==> src/rtl/region_plotter.sv <==
// Sweeps a rectangular screen region through a synchronous pixel ROM and emits
// one (x, y, color_draw, plot) draw command per cycle to the frame-buffer writer.
module region_plotter #(
  parameter int          XW     = 8,
  parameter int          YW     = 8,
  parameter int          CW     = 3,
  parameter int          RD_LAT = 1,
  parameter int unsigned KEY    = 0
) (
  input  logic          clk,
  input  logic          reset,
  input  logic          start,
  input  logic [1:0]    mode,
  input  logic [XW-1:0] x0,
  input  logic [YW-1:0] y0,
  input  logic [XW-1:0] w,
  input  logic [YW-1:0] h,
  input  logic [CW-1:0] fill_color,
  output logic [XW-1:0] mem_x,
  output logic [YW-1:0] mem_y,
  input  logic [CW-1:0] mem_dout,
  output logic [XW-1:0] x,
  output logic [YW-1:0] y,
  output logic [CW-1:0] color_draw,
  output logic          plot,
  output logic          busy,
  output logic          done,
  output logic [1:0]    state
);

  localparam logic [1:0] S_IDLE  = 2'd0;
  localparam logic [1:0] S_SWEEP = 2'd1;
  localparam logic [1:0] S_DRAIN = 2'd2;
  localparam logic [1:0] S_DONE  = 2'd3;

  localparam logic [1:0] M_COPY   = 2'd0;
  localparam logic [1:0] M_FILL   = 2'd1;
  localparam logic [1:0] M_KEYED  = 2'd2;
  localparam logic [1:0] M_INVERT = 2'd3;

  logic [1:0]    mode_r;
  logic [XW-1:0] x0_r;
  logic [XW-1:0] w_r;
  logic [YW-1:0] h_r;
  logic [CW-1:0] fill_r;
  logic [XW-1:0] cx;
  logic [YW-1:0] cy;
  logic [2:0]    drain_cnt;
  logic          vld_p0;
  logic [RD_LAT:1] vld_dl;
  logic [XW-1:0] x_dl [1:RD_LAT];
  logic [YW-1:0] y_dl [1:RD_LAT];
  logic          last_col;
  logic          last_row;
  logic          pix_show;

  function automatic logic [CW-1:0] pixel_color(input logic [1:0] m,
                                                input logic [CW-1:0] d,
                                                input logic [CW-1:0] f);
    case (m)
      M_FILL:   return f;
      M_INVERT: return ~d;
      M_COPY:   return d;
      default:  return d;
    endcase
  endfunction

  function automatic logic pixel_visible(input logic [1:0] m, input logic [CW-1:0] d);
    return !((m == M_KEYED) && (d == CW'(KEY)));
  endfunction

  assign last_col = (cx == w_r - XW'(1));
  assign last_row = (cy == h_r - YW'(1));
  assign busy     = (state == S_SWEEP) || (state == S_DRAIN);
  assign done     = (state == S_DONE);

  // Stage p0: sequencer presents one ROM address per cycle in raster order
  always_ff @(posedge clk or posedge reset) begin
    if (reset) begin
      state     <= S_IDLE;
      mem_x     <= '0;
      mem_y     <= '0;
      vld_p0    <= 1'b0;
      cx        <= '0;
      cy        <= '0;
      drain_cnt <= '0;
      mode_r    <= M_COPY;
      x0_r      <= '0;
      w_r       <= '0;
      h_r       <= '0;
      fill_r    <= '0;
    end else begin
      vld_p0 <= 1'b0;
      case (state)
        S_IDLE: begin
          if (start) begin
            mode_r <= mode;
            x0_r   <= x0;
            w_r    <= w;
            h_r    <= h;
            fill_r <= fill_color;
            cx     <= '0;
            cy     <= '0;
            if (w == '0 || h == '0) begin
              state <= S_DONE;
            end else begin
              state  <= S_SWEEP;
              mem_x  <= x0;
              mem_y  <= y0;
              vld_p0 <= 1'b1;
            end
          end
        end
        S_SWEEP: begin
          if (last_col && last_row) begin
            state     <= S_DRAIN;
            drain_cnt <= '0;
          end else if (last_col) begin
            cx     <= '0;
            cy     <= cy + YW'(1);
            mem_x  <= x0_r;
            mem_y  <= mem_y + YW'(1);
            vld_p0 <= 1'b1;
          end else begin
            cx     <= cx + XW'(1);
            mem_x  <= mem_x + XW'(1);
            vld_p0 <= 1'b1;
          end
        end
        S_DRAIN: begin
          if (drain_cnt == 3'(RD_LAT)) state <= S_DONE;
          else drain_cnt <= drain_cnt + 3'd1;
        end
        default: state <= S_IDLE;
      endcase
    end
  end

  // Stages 1..RD_LAT: coordinates ride alongside the ROM read in flight
  always_ff @(posedge clk or posedge reset) begin
    if (reset) begin
      vld_dl <= '0;
      for (int k = 1; k <= RD_LAT; k++) begin
        x_dl[k] <= '0;
        y_dl[k] <= '0;
      end
    end else begin
      vld_dl[1] <= vld_p0;
      x_dl[1]   <= mem_x;
      y_dl[1]   <= mem_y;
      for (int k = 2; k <= RD_LAT; k++) begin
        vld_dl[k] <= vld_dl[k-1];
        x_dl[k]   <= x_dl[k-1];
        y_dl[k]   <= y_dl[k-1];
      end
    end
  end

  assign pix_show = vld_dl[RD_LAT] && pixel_visible(mode_r, mem_dout);

  // Output stage: ROM data for the oldest address arrives here
  always_ff @(posedge clk or posedge reset) begin
    if (reset) begin
      plot       <= 1'b0;
      x          <= '0;
      y          <= '0;
      color_draw <= '0;
    end else begin
      plot <= pix_show;
      if (pix_show) begin
        x          <= x_dl[RD_LAT];
        y          <= y_dl[RD_LAT];
        color_draw <= pixel_color(mode_r, mem_dout, fill_r);
      end
    end
  end

endmodule

==> config.mk <==
export PLATFORM = asap7
export DESIGN_NAME = region_plotter
export DESIGN_NICKNAME = d
export VERILOG_FILES = /design/src/rtl/region_plotter.sv
export SDC_FILE = /design/constraint.sdc
export NUM_CORES = 1
export LEC_CHECK = 0
export ABC_CLOCK_PERIOD_IN_PS = 550
export BUFFER_PORTS_ARGS = -buffer_cell BUFx2_ASAP7_75t_R
export CAP_MARGIN = 20
export CORE_ASPECT_RATIO = 2
export CORE_MARGIN = 2.5
export CORE_UTILIZATION = 50
export CORNER = BC
export CTS_BUF_LIST = BUFx4_ASAP7_75t_R BUFx8_ASAP7_75t_R
export CTS_CLUSTER_DIAMETER = 40
export CTS_CLUSTER_SIZE = 28
export DETAILED_ROUTE_END_ITERATION = 10
export PLACE_DENSITY = 0.77
export SETUP_SLACK_MARGIN = 30.0
export SYNTH_ARGS = -nofsm -noshare
export SYNTH_HDL_FRONTEND = slang
export SYNTH_SLANG_ARGS = --single-unit
==> constraint.sdc <==
# times in ps, capacitances in fF
create_clock -name clk -period 550 [get_ports clk]
set_input_delay 27.5 -clock clk [delete_from_list [all_inputs] [get_ports clk]]
set_output_delay 27.5 -clock clk [all_outputs]
set_load 3 [all_outputs]
==> flow_metrics.tcl, run 1 <==
set metrics [dict create \
    netlist_area_sq_um 82.7 \
    routabilityCongestion 0.567 \
    yosysWarnings 1 \
    drc 0 \
    grt_max_degree 72 \
    hp-class "in2reg" \
    ant_nets 0 \
    p_per_area_nw_per_um2 15900 \
    fin_tns_setup_ps 0 \
    clock_sinks 104 \
    cp.required_ps 585 \
    yosys.area.top_type "DFFASRHQNx1" \
    clockPowerShare_pct 9.5 \
    first_pass_iters 4 \
    drt-m2-wl_microns 533 \
    cap_violations 0 \
    ctsLongestPathBuffers 2 \
    clk_latency_ps 51 \
    num_io_pins 83 \
    yosys-top-cells-count "DFFASRHQNx1 (104), INVx1 (69), NAND2x1 (56), OA21x2 (56), AO21x1 (44)" \
    skew_ps 5.09 \
    grt_use_total_pct 6.38 \
    postCtsHoldBufs 38 \
    combPwrFrac_pct 51.9 \
    die_h_microns 23.2 \
    synthArstFlopShare_pct 100 \
    first_iter_violations 137 \
    cts_htree_levels 3 \
    die_w_microns 14.1 \
    vias 5856 \
    power_leakage_nw 48.3 \
    syn_inst 567 \
    slew_viol_final 0 \
    placed_cell_area_sq_um 95.1 \
    tightest_slew_ps 220 \
    nets 824 \
    p_switching_mw 0.631 \
    wl_m3_microns 951 \
    stdcell_area_sq_um 100 \
    synth_most_common_cell "DFFASRHQNx1" \
    drt-total-wl_mm 1.73 \
    port_buffers 82 \
    cp-startpoint "w_r[2]" \
    cp-start-kind "flop" \
    run_status "completed" \
    antennaDiodeCount 0 \
    grt_overflow 0 \
    die-area_sq_um 327 \
    seq_area_frac_synth_pct 47.7 \
    setup-violations-final 0 \
    fill_cells 855 \
    hold_viol 0 \
    yosys-top-cells-area "DFFASRHQNx1 (48%), OA21x2 (6.9%), NAND2x1 (5.9%)" \
    crit_path_end "mem_x[1]" \
    wire_per_inst_microns 1.88 \
    intPower_mw 0.957 \
    sequentialPowerShare_pct 38.6 \
    routed_via_density 6.39 \
    ir_drop_uv 3840 \
    synth_cell_types 38 \
    yosys.area.top_type_share_pct 47.7 \
    areaGrowthSynthToFinish_pct 20.9 \
    period_share_pct 62.0 \
    fmax_mhz 2930 \
    grt_pass1_wl_mm 2.72 \
    synth_seq_cells 104 \
    drive_above_1_share_pct 35.2 \
    power_mw 1.59 \
    cts_root_buf "BUFx4" \
    max_slew_margin_pct 31.1 \
    r2r_cells 9 \
    avgSynthCellArea_sq_um 0.146 \
    end_kind "flop" \
    start_util_pct 51.5 \
    rsz0062_at_grt "no" \
    rr_endpoint "mem_x[1]" \
    netSwitchingFraction_pct 39.7 \
    path_max_fanout 29 \
    path_class "reg2reg" \
    r2r_start "w_r[2]" \
    crit_arrival_ps 376 \
    wl_m4_microns 157 \
    cts_tree "done" \
    core_area_sq_um 161 \
    dp_hpwl_mm 1.32 \
    numCtsBuffers 9 \
    path_clk_slew_ps 26 \
    period_needed_ps 341 \
    grt_pass1_vias 5542 \
    post_cts_resized 0 \
    postCtsSetupBuffers 0 \
    reg2reg_slack_ps 209 \
    synth_flop_cell "DFFASRHQNx1" \
    fp-row-count 66 \
    fin_util_pct 62.2 \
]
registers in the layout, indices dropped and copies added (netlist names), 8 cells and up:
register,count
cx,8
cy,8
h_r,8
mem_x,8
mem_y,8
w_r,8
x0_r,8
x,8
x_dl,8
y,8
y_dl,8
worst min path at each step:
stage / from / endpoint / cells past startpoint
final: h[2] / h_r[2] / 3
after global routing: x0[2] / x0_r[2] / 3
after CTS: w[0] / w_r[0] / 3
after detailed placement: vld_p0 / vld_dl / 1
after global placement: vld_p0 / vld_dl / 1
after floorplan: vld_p0 / vld_dl / 1
cells in the final DEF (no fill, tap or decap), types with 2 or more instances in the layout:
cell type      n
INVx1         68
AND4x1         5
BUFx2        124
NOR2x1        18
XNOR2x2       17
INVx5          2
BUFx4         10
AND5x1         7
AOI21x1       11
DFFASRHQNx1  104
NAND2x1       56
OR5x1          3
OR4x1          4
INVx2          2
OA211x2       14
TIEHIx1      104
OR2x2         20
BUFx3          3
AO221x1        6
OR3x2          2
AO21x1        44
AND3x1        24
OAI22x1        7
OA21x2        56
OAI21x1       14
AND2x2         6
AO32x1         5
XOR2x2        11
NOR3x1         2
OR3x1         23
power groups by stage:
stage	combinational, mW	sequential, mW	clock (mW)
floorplan	0.722	0.591	0
global placement	0.808	0.619	0
detailed placement	0.817	0.624	0
CTS	0.826	0.614	0.154
global route	0.863	0.623	0.161
finish	0.824	0.613	0.151
critical path, stage by stage (launching register included):
cell and delay (ps):
DFFASRHQNx1 57, AND5x1 40, AND5x1 33, OR3x1 14
AND4x1 20, BUFx3 34, INVx2 31, OA31x2 41
OA211x2 40, AOI21x1 9
cell type report:
cell class	instances	area, sq um	share of cell area [%]
well taps	132	3.85	3.85
multi-input cells	364	37.9	37.9
clock buffers	11	1.20	1.20
flip-flops and latches	104	39.4	39.4
clock inverters	4	0.365	0.364
tie cells	104	4.55	4.55
inverters	70	3.09	3.09
repair buffers	128	9.62	9.62
logic make-up (layout without fill, tap and decap cells):
family / count (synthesis) / in the layout / synth area share [%]
and+or+nand+nor: 174 / 174 / 19.3
AOI/OAI and AO/OA: 162 / 162 / 21.1
DFF: 104 / 104 / 47.7
buffers and inverters: 98 / 213 / 6.42
xor gates and xnor gates: 28 / 28 / 5.43
other: 1 / 104 / 0.0529
stage by stage:
| stage | instances | setup slack (ps) | hold WS, ps |
|---|---|---|---|
| finish | 917 | 209 | 0.724 |
| global route | 917 | 200 | 0.350 |
| floorplan | 670 | 276 | 30.8 |
| CTS | 912 | 213 | 0.527 |
| global placement | 859 | 223 | 31.9 |
| detailed placement | 859 | 217 | 32.8 |
per-layer routing:
layer,GRT usage [%],up-vias,share of wire (%)
M1,-,2244,-
M2,12.1,3207,31
M3,14.4,348,55
M4,1.84,57,9.1
M5,2.43,0,4.9
M6,0,0,0
M7,0,-,0
Note: power is estimated with default switching activity, not from simulation.
==> run 2: changes to the inputs <==
- ABC_CLOCK_PERIOD_IN_PS: 550 -> 330
- clock period: 550 -> 330 ps (I/O delays scaled with it)
==> flow_metrics.tcl, run 2 (synthesized netlist as in run 1, its figures left out) <==
set metrics [dict create \
    dp.cells 866 \
    layout_commonest_cell "BUFx2" \
    die-area_sq_um 327 \
    routed_via_density 6.33 \
    max_slew_margin_pct 61.7 \
    numCtsBuffers 9 \
    routabilityCongestion 0.568 \
    ctsLongestPathBuffers 2 \
    cp.required_ps 369 \
    grt_max_degree 52 \
    reg2reg_slack_ps 36 \
    nets 863 \
    rsz0062_at_grt "no" \
    path_max_fanout 9 \
    grt_overflow 0 \
    die_w_microns 14.1 \
    fp-row-count 66 \
    end_kind "flop" \
    cts_root_buf "BUFx4" \
    mostFrequentLayoutCells "BUFx2 (155), DFFASRHQNx1 (104), TIEHIx1 (104), INVx1 (68)" \
    tightest_slew_ps 123 \
    cp-start-kind "flop" \
    fmax_mhz 3400 \
    grt_use_total_pct 6.74 \
    path_clk_slew_ps 24 \
    wire_per_inst_microns 1.89 \
    crit_arrival_ps 333 \
    hp-class "in2reg" \
    vias 6059 \
    first_iter_violations 159 \
    start_util_pct 51.5 \
    drc 0 \
    setup-violations-final 0 \
    skew_ps 4.24 \
    grt_pass1_vias 5856 \
    period_needed_ps 294 \
    first_pass_iters 4 \
    fill_cells 853 \
    port_buffers 82 \
    slew_viol_final 0 \
    ant_nets 0 \
    period_share_pct 89.2 \
    clock_sinks 104 \
    dp_hpwl_mm 1.36 \
    hold_viol 0 \
    cts_tree "done" \
    fin_util_pct 64.2 \
    fin_tns_setup_ps 0 \
    die_h_microns 23.2 \
    power_leakage_nw 50.4 \
    antennaDiodeCount 0 \
    drt-total-wl_mm 1.80 \
    post_cts_resized 0 \
    p_per_area_nw_per_um2 26000 \
    cap_violations 0 \
    grt_pass1_wl_mm 2.89 \
    run_status "completed" \
    ir_drop_uv 6670 \
    num_io_pins 83 \
    core_area_sq_um 161 \
    path_class "reg2reg" \
    fin_cells 957 \
    drive_above_1_share_pct 38.3 \
    areaGrowthSynthToFinish_pct 24.8 \
    cts_htree_levels 3 \
    clk_latency_ps 51 \
]
[run 2: cell types whose count changed in the layout (fill, tap and decap cells not counted), sizes merged]
cell and change:
BUF +39, CKINVDC +1
[run 2: what timing repair did]
item                                   4_1_cts  5_1_grt
hold buffers                                72        1
endpoints found under the hold margin       80        1
setup buffers                                0        2
setup endpoints to repair                    0        1
[run 2: worst paths after layout]
kind,startpoint,end,cells after the start
worst max-delay path,w_r[1],cy[3],8
min in group asynchronous,reset,x[7],4
max in group asynchronous,reset,mode_r[1],5
worst min register to register,vld_p0,vld_dl,1
worst max register to register,w_r[1],cy[3],8
worst min-delay path,y0[0],mem_y[0],5
[run 2: critical path: stages (launching register included)]
cell and delay [ps]:
DFFASRHQNx1 57, AND5x1 41, AND5x1 33, OR3x1 14, AND4x1 30, AND2x2 19
AO21x1 37, AND5x1 35, OR3x2 13
[run 2: metal layers]
metal	track usage (%)	part of all wire, %	wire length [microns]
M2	12.3	31	565
M3	15.7	56	1010
M4	1.83	8.2	148
M5	2.50	4.4	79
M6	0	0	0
M7	0	0	0
[run 2: stage by stage]
step	hold slack [ps]	instance area, sq um	worst slack [ps]	total power [mW]
floorplan	21.4	87.2	55.7	2.19
global placement	32.5	95.7	45.6	2.38
detailed placement	31.8	95.7	41.8	2.40
CTS	0.155	103	38.2	2.69
global route	0.128	103	29.9	2.78
finish	1.64	103	35.7	2.69
[run 2: final cells by class]
type | instances | area [sq um] | share of cell area [%]
tap | 132 | 3.85 | 3.73
tie | 104 | 4.55 | 4.41
inverter | 70 | 3.09 | 3.00
multi-input combinational | 364 | 37.9 | 36.8
clock inverter | 5 | 0.656 | 0.636
timing repair buffer | 167 | 12.4 | 12.0
sequential | 104 | 39.4 | 38.2
clock buffer | 11 | 1.27 | 1.23
[run 2: power breakdown]
group | leakage, nW | switching [mW] | internal [mW]
registers | 12.2 | 0.228 | 0.794
logic | 36.9 | 0.679 | 0.714
clock network | 1.33 | 0.166 | 0.104
